--- config.mk ---
export PLATFORM = ihp-sg13g2
export DESIGN_NAME = recorder_control_fsm_flat
export DESIGN_NICKNAME = d
export VERILOG_FILES = /design/src/rtl/recorder_pkg.sv /design/src/rtl/recorder_control_fsm_if.sv /design/src/rtl/sample_tick_gen.sv /design/src/rtl/recorder_control_fsm.sv /design/src/flat_wrapper.sv
export SDC_FILE = /design/constraint.sdc
export NUM_CORES = 1
export LEC_CHECK = 0
export BUFFER_PORTS_ARGS = -buffer_cell sg13g2_buf_2
export CORE_MARGIN = 22
export CORE_UTILIZATION = 51
export DETAILED_ROUTE_END_ITERATION = 16
export GPL_TIMING_DRIVEN = 0
export MAX_ROUTING_LAYER = Metal4
export PLACE_DENSITY = 0.79
export SYNTH_ARGS = -nofsm -noshare
export SYNTH_HDL_FRONTEND = slang
export SYNTH_SLANG_ARGS = --single-unit
--- constraint.sdc ---
create_clock -name clk -period 1.5 [get_ports clk]
set_clock_uncertainty 0.05 [all_clocks]
set_input_delay 0.225 -clock clk [delete_from_list [all_inputs] [get_ports clk]]
set_output_delay 0.225 -clock clk [all_outputs]
set_load 0.01 [all_outputs]
--- src/rtl/recorder_pkg.sv ---
// Shared constants for the recorder transport controller: state encoding,
// default widths and the sample-rate divider helper.
package recorder_pkg;

    localparam int unsigned STATE_W = 2;

    typedef enum logic [STATE_W-1:0] {
        ST_IDLE      = 2'd0,
        ST_RECORD    = 2'd1,
        ST_PLAY      = 2'd2,
        ST_PLAY_WAIT = 2'd3
    } state_e;

    localparam int unsigned DEF_CLK_HZ    = 100_000_000;
    localparam int unsigned DEF_SAMPLE_HZ = 8_000;
    localparam int unsigned DEF_ADDR_W    = 16;
    localparam int unsigned DEF_SAMPLE_W  = 12;

    // Clock cycles per audio sample.
    function automatic int unsigned tick_div(input int unsigned clk_hz,
                                             input int unsigned sample_hz);
        return clk_hz / sample_hz;
    endfunction

endpackage

--- src/rtl/recorder_control_fsm_if.sv ---
// Sample-memory bus between the transport controller (master) and the memory (slave).
interface recorder_control_fsm_if
    import recorder_pkg::*;
#(
    parameter int unsigned ADDR_W   = DEF_ADDR_W,
    parameter int unsigned SAMPLE_W = DEF_SAMPLE_W
);
    logic [ADDR_W-1:0]   mem_addr;
    logic [SAMPLE_W-1:0] mem_wdata;
    logic                mem_we;
    logic                mem_re;
    logic [SAMPLE_W-1:0] mem_rdata;
    logic                mem_rvalid;

    modport master (
        output mem_addr, mem_wdata, mem_we, mem_re,
        input  mem_rdata, mem_rvalid
    );

    modport slave (
        input  mem_addr, mem_wdata, mem_we, mem_re,
        output mem_rdata, mem_rvalid
    );
endinterface

--- src/rtl/sample_tick_gen.sv ---
// Sample-rate divider: counts 0..DIV-1 while enabled and pulses tick on the wrap.
// The count is held at zero while disabled and restarts on clear.
module sample_tick_gen #(
    parameter int unsigned DIV = 10
) (
    input  logic clk,
    input  logic reset,
    input  logic clear_i,
    input  logic en_i,
    output logic tick_o
);
    localparam int unsigned     CNT_W   = $clog2(DIV);
    localparam logic [CNT_W-1:0] CNT_MAX = CNT_W'(DIV - 1);

    logic [CNT_W-1:0] cnt_q, cnt_d;

    assign tick_o = en_i && (cnt_q == CNT_MAX);

    // Next count: restart on clear, disable or wrap.
    always_comb begin
        cnt_d = cnt_q + CNT_W'(1);
        if (clear_i || !en_i || tick_o) begin
            cnt_d = '0;
        end
    end

    // Counter register.
    always_ff @(posedge clk) begin
        if (reset) begin
            cnt_q <= '0;
        end else begin
            cnt_q <= cnt_d;
        end
    end
endmodule

--- src/rtl/recorder_control_fsm.sv ---
// Recorder transport controller: turns debounced record/play/stop pulses into
// sample-rate memory writes (record) and memory-to-DAC streaming (playback).
// Optional build macro LOOP_PLAYBACK_EN: playback wraps to the first sample
// instead of stopping after the last one.
module recorder_control_fsm
    import recorder_pkg::*;
#(
    parameter int unsigned CLK_HZ    = DEF_CLK_HZ,
    parameter int unsigned SAMPLE_HZ = DEF_SAMPLE_HZ,
    parameter int unsigned ADDR_W    = DEF_ADDR_W,
    parameter int unsigned SAMPLE_W  = DEF_SAMPLE_W
) (
    input  logic                  clk,
    input  logic                  reset,
    input  logic                  rec_btn_i,
    input  logic                  play_btn_i,
    input  logic                  stop_btn_i,
    input  logic [SAMPLE_W-1:0]   adc_sample_i,
    recorder_control_fsm_if.master mem,
    output logic [SAMPLE_W-1:0]   dac_sample_o,
    output logic                  dac_valid_o,
    output logic [ADDR_W:0]       rec_len_o,
    output logic [STATE_W-1:0]    state_o
);
    localparam int unsigned      TICK_DIV  = tick_div(CLK_HZ, SAMPLE_HZ);
    localparam logic [ADDR_W-1:0] ADDR_LAST = '1;

    state_e              state_q, state_d;
    logic [ADDR_W-1:0]   addr_q, addr_d;
    logic [ADDR_W:0]     rec_len_q, rec_len_d;
    logic [SAMPLE_W-1:0] dac_sample_q, dac_sample_d;
    logic                dac_valid_q, dac_valid_d;
    logic [ADDR_W:0]     addr_inc;
    logic                tick, tick_clear, we_c, re_c;

    // Playback position widened so it compares directly against rec_len.
    assign addr_inc = {1'b0, addr_q} + (ADDR_W + 1)'(1);

    // The divider keeps running across PLAY <-> PLAY_WAIT so the playback rate
    // stays locked; it restarts only when recording begins (IDLE holds it at 0).
    assign tick_clear = (state_d == ST_RECORD) && (state_q != ST_RECORD);

    sample_tick_gen #(
        .DIV (TICK_DIV)
    ) u_tick (
        .clk     (clk),
        .reset   (reset),
        .clear_i (tick_clear),
        .en_i    (state_q != ST_IDLE),
        .tick_o  (tick)
    );

    // Next-state, datapath updates and memory strobes.
    always_comb begin
        state_d      = state_q;
        addr_d       = addr_q;
        rec_len_d    = rec_len_q;
        dac_sample_d = dac_sample_q;
        dac_valid_d  = 1'b0;
        we_c         = 1'b0;
        re_c         = 1'b0;
        unique case (state_q)
            ST_IDLE: begin
                if (stop_btn_i) begin
                    state_d = ST_IDLE;
                end else if (rec_btn_i) begin
                    state_d = ST_RECORD;
                    addr_d  = '0;
                end else if (play_btn_i && (rec_len_q != '0)) begin
                    state_d = ST_PLAY;
                    addr_d  = '0;
                end
            end
            ST_RECORD: begin
                // A write due this cycle completes even when the recording ends.
                if (tick) begin
                    we_c   = 1'b1;
                    addr_d = addr_q + ADDR_W'(1);
                end
                if (stop_btn_i || rec_btn_i || (tick && (addr_q == ADDR_LAST))) begin
                    state_d   = ST_IDLE;
                    rec_len_d = tick ? addr_inc : {1'b0, addr_q};
                end
            end
            ST_PLAY: begin
                if (stop_btn_i) begin
                    state_d = ST_IDLE;
                end else if (rec_btn_i) begin
                    state_d = ST_RECORD;
                    addr_d  = '0;
                end else if (tick) begin
                    re_c    = 1'b1;
                    state_d = ST_PLAY_WAIT;
                end
            end
            ST_PLAY_WAIT: begin
                // Ticks arriving here are dropped: the read has not returned yet.
                if (stop_btn_i) begin
                    state_d = ST_IDLE;
                end else if (rec_btn_i) begin
                    state_d = ST_RECORD;
                    addr_d  = '0;
                end else if (mem.mem_rvalid) begin
                    dac_sample_d = mem.mem_rdata;
                    dac_valid_d  = 1'b1;
                    addr_d       = addr_inc[ADDR_W-1:0];
                    state_d      = ST_PLAY;
                    if (addr_inc == rec_len_q) begin
`ifdef LOOP_PLAYBACK_EN
                        addr_d  = '0;
`else
                        state_d = ST_IDLE;
`endif
                    end
                end
            end
            default: state_d = ST_IDLE;
        endcase
    end

    // State and datapath registers.
    always_ff @(posedge clk) begin
        if (reset) begin
            state_q      <= ST_IDLE;
            addr_q       <= '0;
            rec_len_q    <= '0;
            dac_sample_q <= '0;
            dac_valid_q  <= 1'b0;
        end else begin
            state_q      <= state_d;
            addr_q       <= addr_d;
            rec_len_q    <= rec_len_d;
            dac_sample_q <= dac_sample_d;
            dac_valid_q  <= dac_valid_d;
        end
    end

    assign mem.mem_addr  = addr_q;
    assign mem.mem_wdata = we_c ? adc_sample_i : '0;
    assign mem.mem_we    = we_c;
    assign mem.mem_re    = re_c;
    assign dac_sample_o  = dac_sample_q;
    assign dac_valid_o   = dac_valid_q;
    assign rec_len_o     = rec_len_q;
    assign state_o       = state_q;
endmodule

--- src/flat_wrapper.sv ---
// flat-port wrapper written by rule: the top's interface ports become plain ports
module recorder_control_fsm_flat import recorder_pkg::*;
#(
    parameter int unsigned CLK_HZ    = DEF_CLK_HZ,
    parameter int unsigned SAMPLE_HZ = DEF_SAMPLE_HZ,
    parameter int unsigned ADDR_W    = DEF_ADDR_W,
    parameter int unsigned SAMPLE_W  = DEF_SAMPLE_W
)
  (clk, reset, rec_btn_i, play_btn_i, stop_btn_i, adc_sample_i, dac_sample_o, dac_valid_o, rec_len_o, state_o, mem_mem_addr, mem_mem_wdata, mem_mem_we, mem_mem_re, mem_mem_rdata, mem_mem_rvalid);
  recorder_control_fsm_if #(.ADDR_W(ADDR_W), .SAMPLE_W(SAMPLE_W)) mem_i ();
  input  logic clk;
  input  logic reset;
  input  logic rec_btn_i;
  input  logic play_btn_i;
  input  logic stop_btn_i;
  input  logic [SAMPLE_W-1:0] adc_sample_i;
  output logic [SAMPLE_W-1:0] dac_sample_o;
  output logic dac_valid_o;
  output logic [ADDR_W:0] rec_len_o;
  output logic [STATE_W-1:0] state_o;
  output wire logic [$bits(mem_i.mem_addr)-1:0] mem_mem_addr;
  output wire logic [$bits(mem_i.mem_wdata)-1:0] mem_mem_wdata;
  output wire logic [$bits(mem_i.mem_we)-1:0] mem_mem_we;
  output wire logic [$bits(mem_i.mem_re)-1:0] mem_mem_re;
  input wire logic [$bits(mem_i.mem_rdata)-1:0] mem_mem_rdata;
  input wire logic [$bits(mem_i.mem_rvalid)-1:0] mem_mem_rvalid;
  assign mem_mem_addr = mem_i.mem_addr;
  assign mem_mem_wdata = mem_i.mem_wdata;
  assign mem_mem_we = mem_i.mem_we;
  assign mem_mem_re = mem_i.mem_re;
  assign mem_i.mem_rdata = mem_mem_rdata;
  assign mem_i.mem_rvalid = mem_mem_rvalid;
  recorder_control_fsm #(.CLK_HZ(CLK_HZ), .SAMPLE_HZ(SAMPLE_HZ), .ADDR_W(ADDR_W), .SAMPLE_W(SAMPLE_W)) u_core (.clk(clk), .reset(reset), .rec_btn_i(rec_btn_i), .play_btn_i(play_btn_i), .stop_btn_i(stop_btn_i), .adc_sample_i(adc_sample_i), .mem(mem_i), .dac_sample_o(dac_sample_o), .dac_valid_o(dac_valid_o), .rec_len_o(rec_len_o), .state_o(state_o));
endmodule
==> reports/qor.yml, run 1 <==
rsz0062_at_grt: "yes"
hp-class: "in -> reg"
synthCells: 487
fp.coreArea_mm2: 0.0140
fin_nets: 781
start_util: 0.523
drt_iter0_markers: 379
route.metal3.wl_um: 8440
power.leakage_nw: 300
clk_path_buf_depth: 2
wirelength_um: 20800
slew_violations: 0
tap_cells: 0
max-slew-margin-rel: 0.900
die_h_um: 164
gr-usage-all-layers: 0.140
num_vias: 4560
finalHoldViolCount: 0
metal2_length_um: 10800
outcome: "complete, but fails checks"
hold_depth: 3
yosysSeqAreaShare: 0.415
power_mw: 4.05
clock_latency_ns: 0.33
cpPeakStageDelay_ns: 0.19
synthTopCellsByCount: "a21oi_1 (62), dfrbpq_1 (62), nand2_1 (42)"
cts_buffers: 17
synth_area_leaders: "dfrbpq_1 (41%), a21oi_1 (7.7%), xnor2_1 (4.6%)"
crit_fanout: 8
chipWidth_um: 164
critPathCaptureType: "output port"
fp-row-count: 31
reg2reg_from: "u_core.u_tick.cnt_q[10]"
cts.sinks: 62
root_buffer: "buf_4"
drv_cap: 0
reg2reg_depth: 13
diodes: 0
hold_end: "u_core.dac_sample_o[5]"
drcViolationCount: 0
gp_congestion: 0.729
grt.overflow.total: 0
period_minus_slack_ns: 1.67
stdcell_count: 764
grt_max_degree: 17
routed.top_layer: "Metal4"
syn_area_mm2: 0.00732
drt_pass1_iterations: 4
post-synth-top-area-fraction: 0.415
fin_crit_sh: 1.11
multiInputGateArea_mm2: 0.00378
cp.required_ns: 1.22
yosys_warnings: 1
slowest_stage: "dfrbpq_2"
syn_area_per_cell_um2: 15.0
critPathKind: "reg -> out"
drv_fanout: 1
wl_metal4_um: 1520
peakVddDrop_mv: 5.46
regArea_mm2: 0.00308
startpoint_type: "flop"
area_delta_synth_final_pct: 45.7
critPathArrivalTime_ns: 1.39
detail-route-antenna-nets: 0
dp.cells: 666
synth_seq_cells: 62
antenna_found_initial: 0
min_from: "mem_mem_rdata[5]"
die_area_mm2: 0.0268
reg2reg_to: "u_core.rec_len_o[11]"
setup_slack_ns: -0.170
postLayoutCoreUtil: 0.762
tightest_slew_ns: 0.251
cts_tree: "done"
violations: "max-fanout violations, negative setup slack"
hpwlAfterDp_um: 14400
via_per_inst: 5.97
drive_gt1_frac: 0.313
yosys.area.top_type: "dfrbpq_1"
first_global_vias: 4339
worstPathCellList: "nor4_2 > and2_2 > nand3_1 > buf_4 > inv_4 > buf_8 > buf_16 > and2_1 > buf_2"
cts.clk_slew.worst_paths_ns: 0.03
power_density_mw_per_mm2: 379
ys.flop_type: "dfrbpq_1"
grt_pass1_wl_um: 30200
io_buffers: 90
fillCellCount: 587
setup_viol: 49
wl_per_cell_um: 27.2
netlist-cell-type-count: 34
max_freq_ghz: 0.599
htreeDepth: 4
io_pins: 92
r2r_slack_ns: -0.17
==> kinds of logic (layout without fill, tap and decap cells) <==
family / Yosys count / in the layout / share of synthesized area
xor+xnor: 46 / 46 / 0.0912
flops: 62 / 62 / 0.415
buf+inv: 77 / 293 / 0.100
simple gates: 189 / 189 / 0.240
mux: 4 / 4 / 0.00991
compound gates: 108 / 108 / 0.143
other cells: 1 / 62 / 0.000991
==> what timing repair did <==
item | CTS | global route
setup buffers | 55 | 24
hold buffers | 0 | 5
gates resized for setup | 127 | 42
setup endpoints to repair | 71 | 66
hold endpoints to repair | 0 | 5
pin swaps | 53 | 38
==> sequential cells by signal, indices dropped and copies added, names as in the netlist <==
register	flops
u_core.dac_valid_o	1
u_core.mem.mem_addr	16
u_core.rec_len_o	17
u_core.u_tick.cnt_q	14
u_core.dac_sample_o	12
u_core.state_o	2
==> power breakdown <==
| group | internal (mW) | switching (mW) |
|---|---|---|
| combinational | 0.170 | 0.167 |
| clock | 0.903 | 0.515 |
| sequential | 2.27 | 0.0197 |
| total | 3.35 | 0.701 |
==> worst max-delay path by stage <==
stage	startpoint	end	slack [ns]	depth (start not counted)
CTS	u_core.state_o[0]	mem_mem_wdata[7]	-0.24	11
finish	u_core.u_tick.cnt_q[10]	mem_mem_wdata[7]	-0.17	9
floorplan	u_core.mem.mem_addr[2]	u_core.rec_len_o[12]	0.001	11
global route	u_core.u_tick.cnt_q[10]	u_core.mem.mem_addr[13]	-0.27	13
global placement	u_core.rec_len_o[10]	u_core.mem.mem_addr[8]	-0.29	8
detailed placement	u_core.state_o[0]	u_core.rec_len_o[11]	-0.86	14
==> worst max-delay path, delay by kind of cell, from the launching register on <==
kind,cells,cell delay (ns)
buf+inv,5,0.37
flops,1,0.19
simple gates,4,0.53
==> final cells by class <==
type	instances	area share
plain buffers	38	0.0451
clock buffers	30	0.0456
clock inverters	2	0.00102
inverters	28	0.0148
multi-input cells	347	0.354
flip-flops and latches	62	0.289
tie cells	62	0.0422
repair buffers	195	0.209
==> metrics by stage <==
stage / hold WS, ns / area, um2 / worst slack [ns] / TNS, ns
after floorplan: 0.216 / 7770 / 0.00101 / 0
after global placement: 0.229 / 8590 / -0.285 / -6.76
after detailed placement: 0.233 / 8790 / -0.862 / -26.99
after CTS: 0.00111 / 10300 / -0.237 / -5.46
after global routing: 0.00517 / 10700 / -0.272 / -10.29
final: 0.0231 / 10700 / -0.170 / -5.55
==> routing by layer <==
layer   up-vias  GRT usage
Metal5        -          -
Metal4        0    0.00550
Metal2     2076      0.268
Metal3      288      0.146
Metal1     2196          -
==> placed cells by master, fill, tap and decap left out, types with 7 or more instances in the layout <==
cell type	n
buf_16	8
o21ai_1	30
buf_8	41
dfrbpq_2	24
a21oi_2	18
nor2_1	34
buf_1	89
tiehi	62
nor3_1	14
a221oi_1	8
xnor2_1	23
and2_1	16
xor2_1	23
a21oi_1	45
inv_1	29
dfrbpq_1	38
nand2_1	35
and4_1	7
nor4_2	11
buf_2	111
nand4_1	13
buf_4	9
nand2_2	7
nand3b_1	8
nand3_1	18
No activity file was read; power rests on OpenSTA's default activity.
==> run 2, diff against run 1 <==
Settings changed: CAP_MARGIN set to 30, HOLD_SLACK_MARGIN set to 0.02, SKIP_CTS_REPAIR_TIMING set to 1.
==> run 2 against run 1 <==
- sequential share of layout area fell by 0.61 points
- utilization rose by 1.3 points
- first-iteration DRC count shrank 17%
- the flow still finishes with violations (max-fanout violations, negative setup slack)
- non-clock buffer count rose by 13
==> reports/qor.yml, run 2 (synthesis gave the netlist of run 1 again) <==
outcome: "complete, but fails checks"
violations: "max-fanout violations, negative setup slack"
die_area_mm2: 0.0268
root_buffer: "buf_4"
reg2reg_depth: 13
startpoint: "u_core.state_o[1]"
max_freq_ghz: 0.566
fp.coreArea_mm2: 0.0140
first_global_vias: 4002
crit_fanout: 8
postLayoutCoreUtil: 0.775
max-slew-margin-rel: 0.894
gp_congestion: 0.729
drv_fanout: 1
setup_slack_ns: -0.265
fin_crit_sh: 1.18
clock_latency_ns: 0.33
setup_viol: 49
endpoint: "mem_mem_wdata[7]"
start_util: 0.523
worst-path-buf-inv: 7
htreeDepth: 4
r2r_slack_ns: -0.25
drive_gt1_frac: 0.296
hold_slack_ns: 0.0346
cpPeakStageDelay_ns: 0.20
clk_path_buf_depth: 2
die_h_um: 164
num_vias: 4688
critPathArrivalTime_ns: 1.49
diodes: 0
route.metal3.wl_um: 8450
critPathKind: "reg -> out"
grt_max_degree: 17
fp-row-count: 31
wl_per_cell_um: 27.1
io_pins: 92
tap_cells: 0
grt_pass1_wl_um: 27100
grt.overflow.total: 0
detail-route-antenna-nets: 0
cts_tree: "done"
cp.required_ns: 1.22
layout_commonest_cell: "buf_2"
routed.top_layer: "Metal4"
cts.sinks: 62
cts.clk_slew.worst_paths_ns: 0.03
startpoint_type: "flop"
finalHoldViolCount: 0
metal2_length_um: 10800
drt_iter0_markers: 314
via_per_inst: 6.03
slew_violations: 0
worstPathCellList: "buf_8 > or2_1 > and4_1 > buf_8 > nand3_1 > buf_8 > inv_8 > buf_16 > buf_16 > and2_1 > buf_2"
rsz0062_at_grt: "yes"
area_delta_synth_final_pct: 48.1
critPathCaptureType: "output port"
gr-usage-all-layers: 0.126
power_density_mw_per_mm2: 375
reg2reg_to: "u_core.rec_len_o[8]"
drt_pass1_iterations: 5
chipWidth_um: 164
hp-class: "in -> reg"
cpMostUsedCell: "buf_8"
hpwlAfterDp_um: 14400
hold_depth: 3
drv_cap: 0
largest_reg_flops: 17
cp.depth: 11
fillCellCount: 565
tightest_slew_ns: 0.267
cpLargestDelayFamily: "buffers and inverters"
drcViolationCount: 0
io_buffers: 90
slowest_stage: "dfrbpq_2"
wl_metal4_um: 1840
period_minus_slack_ns: 1.77
power.leakage_nw: 292
reg2reg_from: "u_core.u_tick.cnt_q[8]"
cts_buffers: 17
fin_nets: 794
layout_common_cells: "buf_2 (109), buf_1 (102), tiehi (62)"
wirelength_um: 21100
antenna_found_initial: 0
peakVddDrop_mv: 7.28
run 2: routing by layer:
layer	global-route usage	vias to the layer above
Metal3	0.135	330
Metal4	0.000860	0
Metal1	-	2224
Metal5	-	-
Metal2	0.238	2134
run 2: worst register-to-register path: cells and delay by family, from the launching register on:
kind / cells / stage delay, ns
compound gates: 3 / 0.27
flops: 1 / 0.21
buf+inv: 7 / 0.70
simple gates: 3 / 0.41
run 2: final cells by class:
type                    count  area, um2  share of cell area
plain buffers              40        633              0.0584
clock buffers              30        486              0.0448
clock inverters             2       10.9             0.00100
inverters                  28        165              0.0152
multi-input cells         347       3790               0.350
flip-flops and latches     62       3070               0.283
tie cells                  62        450              0.0415
repair buffers            206       2240               0.207
run 2: how the worst min path moves through the flow:
stage                                      start                     end  slack, ns
after floorplan           u_core.u_tick.cnt_q[0]  u_core.u_tick.cnt_q[0]       0.22
after global placement    u_core.u_tick.cnt_q[0]  u_core.u_tick.cnt_q[0]       0.23
after detailed placement  u_core.u_tick.cnt_q[0]  u_core.u_tick.cnt_q[0]       0.23
after CTS                       mem_mem_rdata[0]  u_core.dac_sample_o[0]      0.001
after global routing            mem_mem_rdata[4]  u_core.dac_sample_o[4]       0.02
final                           mem_mem_rdata[8]  u_core.dac_sample_o[8]       0.03
run 2: per-stage QoR:
| stage | power, mW | worst slack, ns | setup TNS (ns) | std cells | area (um2) |
|---|---|---|---|---|---|
| final | 4.07 | -0.265 | -8.82 | 777 | 10800 |
| after global routing | 4.19 | -0.383 | -13.94 | 777 | 10800 |
| after CTS | 3.94 | -0.873 | -33.18 | 698 | 9290 |
| after floorplan | 2.43 | 0.00101 | 0 | 548 | 7770 |
| after detailed placement | 2.53 | -0.862 | -26.99 | 666 | 8790 |
| after global placement | 2.51 | -0.285 | -6.76 | 638 | 8590 |
run 2: report_power, final:
group	total (mW)	switching, mW	internal, mW
Combinational	0.360	0.171	0.189
Clock	1.42	0.514	0.903
Sequential	2.29	0.0206	2.27
Total	4.07	0.706	3.37
==> run 3, diff against run 2 <==
Settings changed: CORE_MARGIN 22 to 30, CORE_UTILIZATION 51 to 41, PLACE_DENSITY 0.79 to 0.65.
==> run 3 against run 2 <==
- largest cell class unchanged
- die area up 40%
- combinational power down 12%
- the run still ends with max-fanout violations, negative setup slack unresolved
- non-clock buffer count up 21
- power down 0.65%
==> reports/qor.yml, run 3 (synthesis gave the netlist of run 1 again) <==
critPathCaptureType: "output port"
period_minus_slack_ns: 1.81
io_pins: 92
io_buffers: 90
drcViolationCount: 0
power_density_mw_per_mm2: 374
rsz0062_at_grt: "yes"
layout_commonest_cell: "buf_1"
slew_violations: 0
via_per_inst: 5.63
grt.overflow.total: 0
cts_tree: "done"
drive_gt1_frac: 0.258
cts_buffers: 17
fin_nets: 815
area_delta_synth_final_pct: 47.6
antenna_found_initial: 0
crit_fanout: 8
wl_per_cell_um: 26.2
outcome: "complete, but fails checks"
largest_reg_flops: 17
clock_latency_ns: 0.34
cts.clk_slew.worst_paths_ns: 0.03
tightest_slew_ns: 0.267
layout_common_cells: "buf_1 (130), buf_2 (104), tiehi (62)"
grt_max_degree: 17
hp-class: "in -> reg"
gr-usage-all-layers: 0.0937
fin_crit_sh: 1.21
htreeDepth: 4
dp_slack_ns: -0.853
clk_path_buf_depth: 2
power_mw: 4.05
critPathKind: "reg -> out"
fp.coreArea_mm2: 0.0176
drt_pass1_iterations: 5
dp.cells: 666
violations: "max-fanout violations, negative setup slack"
cp.required_ns: 1.22
fillCellCount: 923
critPathArrivalTime_ns: 1.54
grt_pass1_wl_um: 28100
max_freq_ghz: 0.551
finalHoldViolCount: 0
postLayoutCoreUtil: 0.615
drt_iter0_markers: 264
tap_cells: 0
detail-route-antenna-nets: 0
hpwlAfterDp_um: 15000
die_area_mm2: 0.0375
wirelength_um: 20900
setup_viol: 49
die_h_um: 194
gp_congestion: 0.757
cts.sinks: 62
start_util: 0.416
fp-row-count: 35
power.leakage_nw: 501
peakVddDrop_mv: 4.40
max-slew-margin-rel: 0.893
setup_slack_ns: -0.315
hold_slack_ns: 0.0373
startpoint_type: "flop"
diodes: 0
num_vias: 4489
multiInputGateArea_mm2: 0.00371
stdcell_count: 798
first_global_vias: 4023
regArea_mm2: 0.00307
chipWidth_um: 194
root_buffer: "buf_4"
drv_fanout: 1
drv_cap: 0
-- run 3: metal layers --
layer | vias to the layer above | wire [um] | global-route usage
Metal1 | 2269 | - | -
Metal2 | 2030 | 10600 | 0.164
Metal3 | 190 | 9220 | 0.112
Metal4 | 0 | 1060 | 0.000840
Metal5 | - | 0 | -
-- run 3: critical path, cell delays in order (launching register included) --
cell,delay [ns]
dfrbpq_2,0.21
buf_8,0.09
or2_1,0.09
and4_1,0.18
buf_8,0.08
nand3_1,0.11
buf_8,0.12
inv_8,0.03
buf_16,0.06
buf_16,0.06
and2_1,0.09
buf_8,0.08
-- run 3: final cells by class --
class | count | share of cell area
inverter | 28 | 0.0153
tie | 62 | 0.0416
clock inverter | 2 | 0.00101
buffer | 40 | 0.0542
sequential | 62 | 0.284
multi-input combinational | 347 | 0.343
timing repair buffer | 227 | 0.216
clock buffer | 30 | 0.0450
-- run 3: power breakdown --
group	switching (mW)	total, mW	internal, mW
Sequential	0.0199	2.29	2.27
Clock	0.529	1.43	0.904
Combinational	0.158	0.318	0.160
Total	0.706	4.05	3.34
-- run 3: worst paths after layout --
path / start / to / slack [ns] / cells after the start
setup / recovery: u_core.state_o[0] / mem_mem_wdata[9] / -0.31 / 11
hold / removal: mem_mem_rdata[2] / u_core.dac_sample_o[2] / 0.04 / 3
setup reg to reg: u_core.u_tick.cnt_q[8] / u_core.u_tick.cnt_q[9] / -0.30 / 21
hold reg to reg: u_core.u_tick.cnt_q[0] / u_core.u_tick.cnt_q[0] / 0.24 / 1
-- run 3: per-stage QoR --
stage | setup TNS [ns] | area (um2)
floorplan | 0 | 7770
global placement | -9.02 | 8590
detailed placement | -27.00 | 8790
CTS | -33.64 | 9290
global route | -14.83 | 10800
finish | -9.27 | 10800
